### src/rtl/hazard_stall_unit.sv
// hazard_stall_unit
//   Pipeline stall/flush/freeze controller for a 5-stage MIPS-style core.
//   Forwarding resolves most data hazards. This block handles the remaining
//   cases: load-use hazards, data-cache and instruction-fetch waits, control
//   redirects and HALT. It tracks in-flight destinations in a small
//   EX/MEM/WB scoreboard that shifts in step with the pipeline latches.
//
// Ports
//   CLK          clock, rising edge
//   RST          asynchronous active-high reset
//   instr_ID     instruction currently in decode
//   ihit / dhit  instruction fetch / data access completes this cycle
//   dmemREN_MEM  load request in MEM
//   dmemWEN_MEM  store request in MEM
//   redirect_EX  taken branch/jump resolved in EX
//   halt_WB      HALT retiring in WB
//   pc_en, ifid_en, idex_en, exmem_en, memwb_en   stage enables
//   ifid_flush, idex_flush, memwb_flush           bubble inserts
//   halted       processor halted
//   stall_cycles count of RUN cycles with pc_en low (wraps)
module hazard_stall_unit #(
  parameter int          CNT_W  = 32,
  parameter logic [4:0]  RA_REG = 5'd31
) (
  input  logic             CLK,
  input  logic             RST,
  input  logic [31:0]      instr_ID,
  input  logic             ihit,
  input  logic             dhit,
  input  logic             dmemREN_MEM,
  input  logic             dmemWEN_MEM,
  input  logic             redirect_EX,
  input  logic             halt_WB,
  output logic             pc_en,
  output logic             ifid_en,
  output logic             idex_en,
  output logic             exmem_en,
  output logic             memwb_en,
  output logic             ifid_flush,
  output logic             idex_flush,
  output logic             memwb_flush,
  output logic             halted,
  output logic [CNT_W-1:0] stall_cycles
);

  localparam logic [0:0] ST_RUN    = 1'b0;
  localparam logic [0:0] ST_HALTED = 1'b1;

  localparam logic [5:0] OP_RTYPE = 6'h00;
  localparam logic [5:0] OP_JAL   = 6'h03;
  localparam logic [5:0] OP_BEQ   = 6'h04;
  localparam logic [5:0] OP_BNE   = 6'h05;
  localparam logic [5:0] OP_ADDI  = 6'h08;
  localparam logic [5:0] OP_ADDIU = 6'h09;
  localparam logic [5:0] OP_SLTI  = 6'h0A;
  localparam logic [5:0] OP_SLTIU = 6'h0B;
  localparam logic [5:0] OP_ANDI  = 6'h0C;
  localparam logic [5:0] OP_ORI   = 6'h0D;
  localparam logic [5:0] OP_XORI  = 6'h0E;
  localparam logic [5:0] OP_LUI   = 6'h0F;
  localparam logic [5:0] OP_LW    = 6'h23;
  localparam logic [5:0] OP_SW    = 6'h2B;
  localparam logic [5:0] FN_JR    = 6'h08;

  typedef struct packed {
    logic       valid;
    logic [4:0] dest;
    logic       is_load;
  } sb_entry_t;

  sb_entry_t        ex_q, ex_d, mem_q, mem_d, wb_q, wb_d;
  logic [0:0]       state_q, state_d;
  logic [CNT_W-1:0] stall_q, stall_d;

  // ---------------- decode of instr_ID ----------------
  logic [5:0] op, funct;
  logic [4:0] rs, rt, rd;
  logic       uses_rs, uses_rt, dec_load;
  logic [4:0] dec_dest;
  sb_entry_t  dec_entry;
  logic       instr_unused;

  assign op           = instr_ID[31:26];
  assign rs           = instr_ID[25:21];
  assign rt           = instr_ID[20:16];
  assign rd           = instr_ID[15:11];
  assign funct        = instr_ID[5:0];
  assign instr_unused = ^instr_ID[10:6];

  always_comb begin
    uses_rs  = 1'b0;
    uses_rt  = 1'b0;
    dec_dest = 5'd0;
    dec_load = 1'b0;
    case (op)
      OP_RTYPE: begin
        uses_rs  = 1'b1;
        uses_rt  = 1'b1;
        dec_dest = (funct == FN_JR) ? 5'd0 : rd;
      end
      OP_BEQ, OP_BNE, OP_SW: begin
        uses_rs = 1'b1;
        uses_rt = 1'b1;
      end
      OP_LW: begin
        uses_rs  = 1'b1;
        dec_dest = rt;
        dec_load = 1'b1;
      end
      OP_ADDI, OP_ADDIU, OP_SLTI, OP_SLTIU, OP_ANDI, OP_ORI, OP_XORI: begin
        uses_rs  = 1'b1;
        dec_dest = rt;
      end
      // LUI has no register source, only a destination.
      OP_LUI: dec_dest = rt;
      OP_JAL: dec_dest = RA_REG;
      default: ;
    endcase
  end

  // Writes to $0 are discarded, so they never create a hazard.
  assign dec_entry.valid   = (dec_dest != 5'd0);
  assign dec_entry.dest    = dec_dest;
  assign dec_entry.is_load = dec_load & (dec_dest != 5'd0);

  // ---------------- hazard detection ----------------
  logic dwait, loaduse, run_active;

  assign dwait   = (dmemREN_MEM | dmemWEN_MEM) & ~dhit;
  assign loaduse = ex_q.valid & ex_q.is_load &
                   ((uses_rs & (rs == ex_q.dest)) | (uses_rt & (rt == ex_q.dest)));

  // Controls are forced quiet while reset is held, not just after it.
  assign run_active = (state_q == ST_RUN) & ~RST;

  always_comb begin
    pc_en       = 1'b0;
    ifid_en     = 1'b0;
    idex_en     = 1'b0;
    exmem_en    = 1'b0;
    memwb_en    = 1'b0;
    ifid_flush  = 1'b0;
    idex_flush  = 1'b0;
    memwb_flush = 1'b0;
    if (run_active) begin
      if (dwait) begin
        // Freeze everything upstream of MEM; WB receives a bubble.
        memwb_en    = 1'b1;
        memwb_flush = 1'b1;
      end else if (redirect_EX) begin
        {pc_en, ifid_en, idex_en, exmem_en, memwb_en} = 5'b11111;
        ifid_flush = 1'b1;
        idex_flush = 1'b1;
      end else if (loaduse) begin
        // Hold PC and IF/ID so the consumer re-decodes next cycle.
        {idex_en, exmem_en, memwb_en} = 3'b111;
        idex_flush = 1'b1;
      end else if (!ihit) begin
        {ifid_en, idex_en, exmem_en, memwb_en} = 4'b1111;
        ifid_flush = 1'b1;
      end else begin
        {pc_en, ifid_en, idex_en, exmem_en, memwb_en} = 5'b11111;
      end
    end
  end

  // ---------------- next state ----------------
  always_comb begin
    ex_d    = ex_q;
    mem_d   = mem_q;
    wb_d    = wb_q;
    state_d = state_q;
    stall_d = stall_q;
    if (state_q == ST_RUN) begin
      if (memwb_flush)   wb_d = '0;
      else if (memwb_en) wb_d = mem_q;

      // Anything leaving EX (including a bubble) replaces MEM.
      if (exmem_en) mem_d = ex_q;

      if (idex_flush)   ex_d = '0;
      else if (idex_en) ex_d = dec_entry;

      if (!pc_en) stall_d = stall_q + CNT_W'(1);
      if (halt_WB) state_d = ST_HALTED;
    end
  end

  always_ff @(posedge CLK or posedge RST) begin
    if (RST) begin
      ex_q    <= '0;
      mem_q   <= '0;
      wb_q    <= '0;
      state_q <= ST_RUN;
      stall_q <= '0;
    end else begin
      ex_q    <= ex_d;
      mem_q   <= mem_d;
      wb_q    <= wb_d;
      state_q <= state_d;
      stall_q <= stall_d;
    end
  end

  assign halted       = (state_q == ST_HALTED);
  assign stall_cycles = stall_q;

endmodule

### config.mk
export PLATFORM = ihp-sg13g2
export DESIGN_NAME = hazard_stall_unit
export DESIGN_NICKNAME = d
export VERILOG_FILES = /design/src/rtl/hazard_stall_unit.sv
export SDC_FILE = /design/constraint.sdc
export NUM_CORES = 1
export LEC_CHECK = 0
export BUFFER_PORTS_ARGS = -buffer_cell sg13g2_buf_2
export CAP_MARGIN = 10
export CORE_MARGIN = 22
export CORE_UTILIZATION = 40
export CTS_CLUSTER_DIAMETER = 150
export DETAILED_ROUTE_END_ITERATION = 7
export PLACE_DENSITY = 0.63
export SLEW_MARGIN = 20
export SYNTH_ARGS = -nofsm -noshare
export SYNTH_HDL_FRONTEND = slang
export SYNTH_SLANG_ARGS = --single-unit
### constraint.sdc
create_clock -name CLK -period 2.6 [get_ports CLK]
set_input_delay 0.13 -clock CLK [delete_from_list [all_inputs] [get_ports CLK]]
set_output_delay 0.13 -clock CLK [all_outputs]
set_load 0.02 [all_outputs]
==> results of run 1 <==
==> layout make-up <==
| type | instances | area (µm²) |
|---|---|---|
| clock buffers | 9 | 131 |
| fillers | 582 | 4960 |
| inverters | 15 | 81.6 |
| multi-input cells | 174 | 1890 |
| flip-flops and latches | 40 | 1960 |
| repair buffers | 84 | 746 |
==> kinds of logic (layout without fill, tap and decap cells) <==
| logic type | count (synthesis) | count (layout) | synth area share |
|---|---|---|---|
| compound gates | 29 | 29 | 0.0776 |
| flops | 40 | 40 | 0.493 |
| xor+xnor | 42 | 42 | 0.153 |
| simple gates | 103 | 103 | 0.244 |
| buf+inv | 20 | 108 | 0.0315 |
==> flip-flops by register name, indices dropped and copies added, names as in the netlist <==
register / count
stall_cycles: 32
halted: 1
ex_q: 7
==> how the worst min path moves through the flow <==
stage                                        end                         start  slack, ps  cells past startpoint
floorplan                       halted$_DFF_PP0_                       halt_WB        240                      1
global placement    stall_cycles[31]$_DFFE_PP0P_  stall_cycles[31]$_DFFE_PP0P_        270                      1
detailed placement  stall_cycles[31]$_DFFE_PP0P_  stall_cycles[31]$_DFFE_PP0P_        270                      1
CTS                             halted$_DFF_PP0_                       halt_WB         60                      2
global route                    halted$_DFF_PP0_                       halt_WB         50                      2
finish                          halted$_DFF_PP0_                       halt_WB         70                      2
==> where the power goes <==
part / switching, µW / total (µW) / internal (µW)
sequential: 11.0 / 844 / 833
combinational: 46.4 / 85.3 / 38.9
clock: 133 / 260 / 127
==> stage by stage <==
step	utilization	hold slack [ps]	total power (µW)	std cells	instance area, µm²
2_1_floorplan	-	235	895	234	3970
3_3_place_gp	0.479	267	939	313	4670
3_5_place_dp	0.479	267	940	313	4670
4_1_cts	0.492	60.0	1200	322	4800
5_1_grt	0.492	47.5	1230	322	4800
6_report	0.492	70.0	1190	322	4800
==> synthesized netlist by cell type (all sizes together) <==
library cell  instances
a21o                  1
or2                   2
a221oi                7
o21ai                17
inv                  15
nand3b                1
xnor2                18
nor2b                 4
nor2                 26
nand3                 7
nand2                21
or4                   3
a22oi                 2
and4                  1
dfrbpq               40
nor4                  8
nor3                 15
nand4                 6
xor2                 24
and2                  2
a21oi                 2
nand2b                6
buf                   5
and3                  1
==> metal layers <==
metal	vias to the layer above	wire length (µm)	global-route usage
Metal5	-	7	0
Metal4	3	73	0
Metal3	19	3660	0.0908
Metal2	820	4310	0.137
Metal1	1008	-	-
==> worst reg2reg max path, stage delays in order, from the launching register on <==
cell,delay [ps]
dfrbpq_1,210
xor2_1,120
nor4_2,160
nand4_1,210
a221oi_1,320
o21ai_1,320
buf_1,200
nor3_2,110
xor2_1,110
==> impl_metrics.env, run 1 <==
export IMPL_status="complete, no violations"
export IMPL_critPathSlowestCell="a221oi_1"
export IMPL_hpwl_um=6560
export IMPL_hold_viol_final=0
export IMPL_drv_fanout=0
export IMPL_endpoint="stall_cycles[12]$_DFFE_PP0P_"
export IMPL_final_nets=364
export IMPL_cpPeakStageDelay_ps=320
export IMPL_grt_max_degree=9
export IMPL_wl_um=8050
export IMPL_tns_ps=0
export IMPL_worst_setup_path_start_kind="flop"
export IMPL_cts_root_buffer="buf_4"
export IMPL_track_usage=0.0555
export IMPL_hold_path_class="in -> reg"
export IMPL_crit_path_end_kind="flop"
export IMPL_worstPathArrival_ps=1990
export IMPL_postCtsHoldBufs=0
export IMPL_drc=0
export IMPL_r2r_start="ex_q[2]$_DFFE_PP0P_"
export IMPL_io_pins=81
export IMPL_synthCells=234
export IMPL_place_ws_ps=722
export IMPL_syn_nets=274
export IMPL_yosysSeqAreaShare=0.493
export IMPL_final_cell_mix="buf_2, dfrbpq_1, nor2_1, xor2_1, nand2_1"
export IMPL_grt_pass1_wl_um=12400
export IMPL_dr_pass1_iters=4
export IMPL_yosysWarnings=1
export IMPL_clk_latency_ps=220
export IMPL_clock_sinks=40
export IMPL_grt_pass1_vias=1973
export IMPL_rr_endpoint="stall_cycles[12]$_DFFE_PP0P_"
export IMPL_syn_to_final_growth_pct=21.0
export IMPL_final_common_cell="buf_2"
export IMPL_core_mm2=0.00977
export IMPL_maxSlewViolCount=0
export IMPL_initial_core_util=0.407
export IMPL_finalClockSkew_ps=5.23
export IMPL_synth_top_cell_by_area="dfrbpq_1"
export IMPL_cp_buffers_inverters=1
export IMPL_crit_chain="xor2_1 > nor4_2 > nand4_1 > a221oi_1 > o21ai_1 > buf_1 > nor3_2 > xor2_1"
export IMPL_maxCapViolations=0
export IMPL_cts_buffers_inserted=9
export IMPL_rows=26
export IMPL_vias=1850
export IMPL_crit_type="reg -> reg"
export IMPL_power_density_mw_per_mm2=248
export IMPL_crit_start="ex_q[2]$_DFFE_PP0P_"
export IMPL_drive_above_1_share=0.286
export IMPL_max_freq_mhz=529
export IMPL_fp_dieW_um=144
export IMPL_antennaDiodeCount=0
export IMPL_postCtsSetupRepairBufs=0
export IMPL_synth_top_area_share=0.493
export IMPL_cp_max_fo=8
export IMPL_finalCritPeriodShare=0.726
export IMPL_ys_ff_latch=40
export IMPL_die_area_mm2=0.0206
export IMPL_setup_violations=0
export IMPL_cts_tree="done"
export IMPL_grt_overflow=0
export IMPL_gp_congestion=0.560
export IMPL_antenna_left=0
export IMPL_drt_iter0_drc=79
export IMPL_crit_top_cell="xor2_1"
export IMPL_htree_num_levels=3
export IMPL_crit_required_ps=2700
export IMPL_via_per_inst=5.75
export IMPL_synthesis_area_mm2=0.00397
export IMPL_crit_cells=8
export IMPL_max_slew_worst_pin_slew_ps=415
export IMPL_avgSynthCellArea_um2=17.0
export IMPL_synthTopCellsByArea="dfrbpq_1, xor2_1, xnor2_1"
export IMPL_die_h_um=144
export IMPL_cts_resized=0
export IMPL_clk_path_buf_depth=2
export IMPL_power_leakage_uw=0.332
export IMPL_max_vdd_ir_drop_uv=1550
export IMPL_rsz0062_at_grt="false"
export IMPL_slew_headroom=0.834
export IMPL_antenna_found_initial=0
export IMPL_r2r_cells=8
export IMPL_critical_path_top_delay_family="compound AO/OA/AOI/OAI gates"
export IMPL_setup_ws_ps=711
export IMPL_period_needed_ps=1890
export IMPL_wl_per_cell_um=25.0
export IMPL_tap_cells=0
export IMPL_clkTransAtPathRegs_ps=40
export IMPL_r2r_setup_slack_ps=710
export IMPL_yosysUniqueCellTypes=27
export IMPL_port_buffers=75
(Power assumes the default switching activity.)
==> inputs of run 2 (changes only) <==
Settings changed: PLACE_DENSITY 0.63 to 0.65.
Clock period 2.6 ns to 1.6 ns, I/O delays scaled along.
==> run 2 against run 1 <==
  * Via count increased by 1.5%
  * Critical endpoint is now stall_cycles[14]$_DFFE_PP0P_
  * Design area grew 5.4%
  * Critical path depth increased by 2
  * Core utilization increased by 2.6 points
  * Wire length grew 1.5%
  * Count of clock-buffer cells in the layout unchanged
  * Sequential power grew 62%
  * Worst setup slack got worse by 660 ps
  * Cell count is 6.8% higher
  * Largest cell class unchanged
  * Non-clock buffer count is 22 higher
==> impl_metrics.env, run 2 (synthesis gave the netlist of run 1 again) <==
export IMPL_drc=0
export IMPL_grt_pass1_vias=2062
export IMPL_port_buffers=75
export IMPL_track_usage=0.0559
export IMPL_postCtsHoldBufs=0
export IMPL_max_freq_mhz=644
export IMPL_grt_max_degree=9
export IMPL_worstPathArrival_ps=1660
export IMPL_cpPeakStageDelay_ps=200
export IMPL_cp_max_fo=8
export IMPL_tns_ps=0
export IMPL_power_density_mw_per_mm2=384
export IMPL_drt_iter0_drc=85
export IMPL_period_needed_ps=1550
export IMPL_grt_pass1_wl_um=12500
export IMPL_final_cell_mix="buf_2, dfrbpq_1, buf_1, xor2_1, nor2_1"
export IMPL_drv_fanout=0
export IMPL_tap_cells=0
export IMPL_final_common_cell="buf_2"
export IMPL_crit_type="reg -> reg"
export IMPL_clkPwrFrac=0.218
export IMPL_setup_violations=0
export IMPL_rsz0062_at_grt="true"
export IMPL_place_inst=325
export IMPL_antennaDiodeCount=0
export IMPL_fp_dieW_um=144
export IMPL_design_area_mm2=0.00506
export IMPL_gp_congestion=0.554
export IMPL_max_slew_worst_pin_slew_ps=233
export IMPL_combPwrFrac=0.079
export IMPL_initial_core_util=0.407
export IMPL_max_vdd_ir_drop_uv=3410
export IMPL_grt_overflow=0
export IMPL_finalClockSkew_ps=5.76
export IMPL_final_nets=386
export IMPL_antenna_found_initial=0
export IMPL_clk_latency_ps=230
export IMPL_wl_um=8170
export IMPL_clk_path_buf_depth=2
export IMPL_cts_tree="done"
export IMPL_p_sw_uw=315
export IMPL_hold_path_class="in -> reg"
export IMPL_power_leakage_uw=0.315
export IMPL_clock_sinks=40
export IMPL_crit_top_cell="xor2_1"
export IMPL_hold_viol_final=0
export IMPL_crit_path_end_kind="flop"
export IMPL_slew_headroom=0.907
export IMPL_vias=1878
export IMPL_worst_setup_path_start_kind="flop"
export IMPL_maxCapViolations=0
export IMPL_power_frac_seq=0.703
export IMPL_dr_pass1_iters=4
export IMPL_die_h_um=144
export IMPL_die_area_mm2=0.0206
export IMPL_syn_to_final_growth_pct=27.5
export IMPL_critPathSlowestCell="dfrbpq_2"
export IMPL_io_pins=81
export IMPL_placed_area_mm2=0.00478
export IMPL_r2r_setup_slack_ps=50
export IMPL_metal3WireLength_um=3660
export IMPL_rows=26
export IMPL_finalNonFillerCells=344
export IMPL_crit_required_ps=1700
export IMPL_htree_num_levels=3
export IMPL_dr_wl_metal4_um=67
export IMPL_cts_root_buffer="buf_4"
export IMPL_maxSlewViolCount=0
export IMPL_intPower_uw=1630
export IMPL_crit_chain="xor2_1 > nor4_2 > nand4_1 > a221oi_1 > buf_2 > o21ai_1 > buf_4 > buf_8 > nor3_2 > xor2_1"
export IMPL_antenna_left=0
export IMPL_via_per_inst=5.46
export IMPL_core_mm2=0.00977
export IMPL_cts_buffers_inserted=9
export IMPL_drive_above_1_share=0.314
export IMPL_top_layer="Metal4"
export IMPL_hpwl_um=6580
export IMPL_wl_metal2_um=4450
export IMPL_status="complete, no violations"
export IMPL_largest_reg_flops=32
export IMPL_power_share_switching=0.162
export IMPL_finalCritPeriodShare=0.971
export IMPL_clkTransAtPathRegs_ps=40
export IMPL_wl_per_cell_um=23.8
## run 2: changes by cell type in the layout (fill, tap and decap cells not counted), sizes merged
cell	delta
buf	+22
## run 2: worst paths after layout
kind / cells past startpoint / start / to
worst max register to register: 10 / ex_q[1]$_DFFE_PP0P_ / stall_cycles[14]$_DFFE_PP0P_
worst min register to register: 1 / stall_cycles[31]$_DFFE_PP0P_ / stall_cycles[31]$_DFFE_PP0P_
min in group asynchronous: 2 / RST / ex_q[4]$_DFFE_PP0P_
worst min-delay path: 2 / halt_WB / halted$_DFF_PP0_
worst max-delay path: 10 / ex_q[1]$_DFFE_PP0P_ / stall_cycles[14]$_DFFE_PP0P_
max in group asynchronous: 4 / RST / stall_cycles[7]$_DFFE_PP0P_
## run 2: per-layer routing
layer	track usage	vias to the layer above
Metal5	0	-
Metal4	0	0
Metal3	0.0880	20
Metal2	0.142	805
Metal1	-	1053
## run 2: timing repair
action | 4_1_cts | 5_1_grt
setup buffers | 4 | 6
setup endpoints to repair | 4 | 26
gates resized for setup | 0 | 14
pin swaps | 1 | 13
## run 2: final cells by class
| class | count | area (µm²) |
|---|---|---|
| Fill cell | 582 | 4700 |
| Sequential cell | 40 | 1970 |
| Multi-Input combinational cell | 174 | 1930 |
| Timing Repair Buffer | 106 | 956 |
| Clock buffer | 9 | 131 |
| Inverter | 15 | 81.6 |
## run 2: power by group through the flow
stage / Combinational [µW] / Clock (µW) / Sequential, µW
final: 154 / 425 / 1370
after CTS: 155 / 439 / 1360
after detailed placement: 155 / 0 / 1380
after floorplan: 55.4 / 0 / 1400
after global placement: 152 / 0 / 1380
after global routing: 169 / 473 / 1370
## run 2: stage by stage
stage          power (µW)   util  hold WS (ps)  worst slack [ps]
5_1_grt              2010  0.518          1.21             -53.5
3_3_place_gp         1530  0.489           245              43.4
3_5_place_dp         1540  0.489           248              14.1
6_report             1940  0.518          15.4              47.0
2_1_floorplan        1450      -           185               153
4_1_cts              1960  0.506          7.55              18.9
## run 2: critical path, delay by kind of cell (launching register included)
kind / cells / cell delay (ps)
buf+inv: 3 / 330
flops: 1 / 200
compound gates: 2 / 240
simple gates: 3 / 420
xor+xnor: 2 / 230
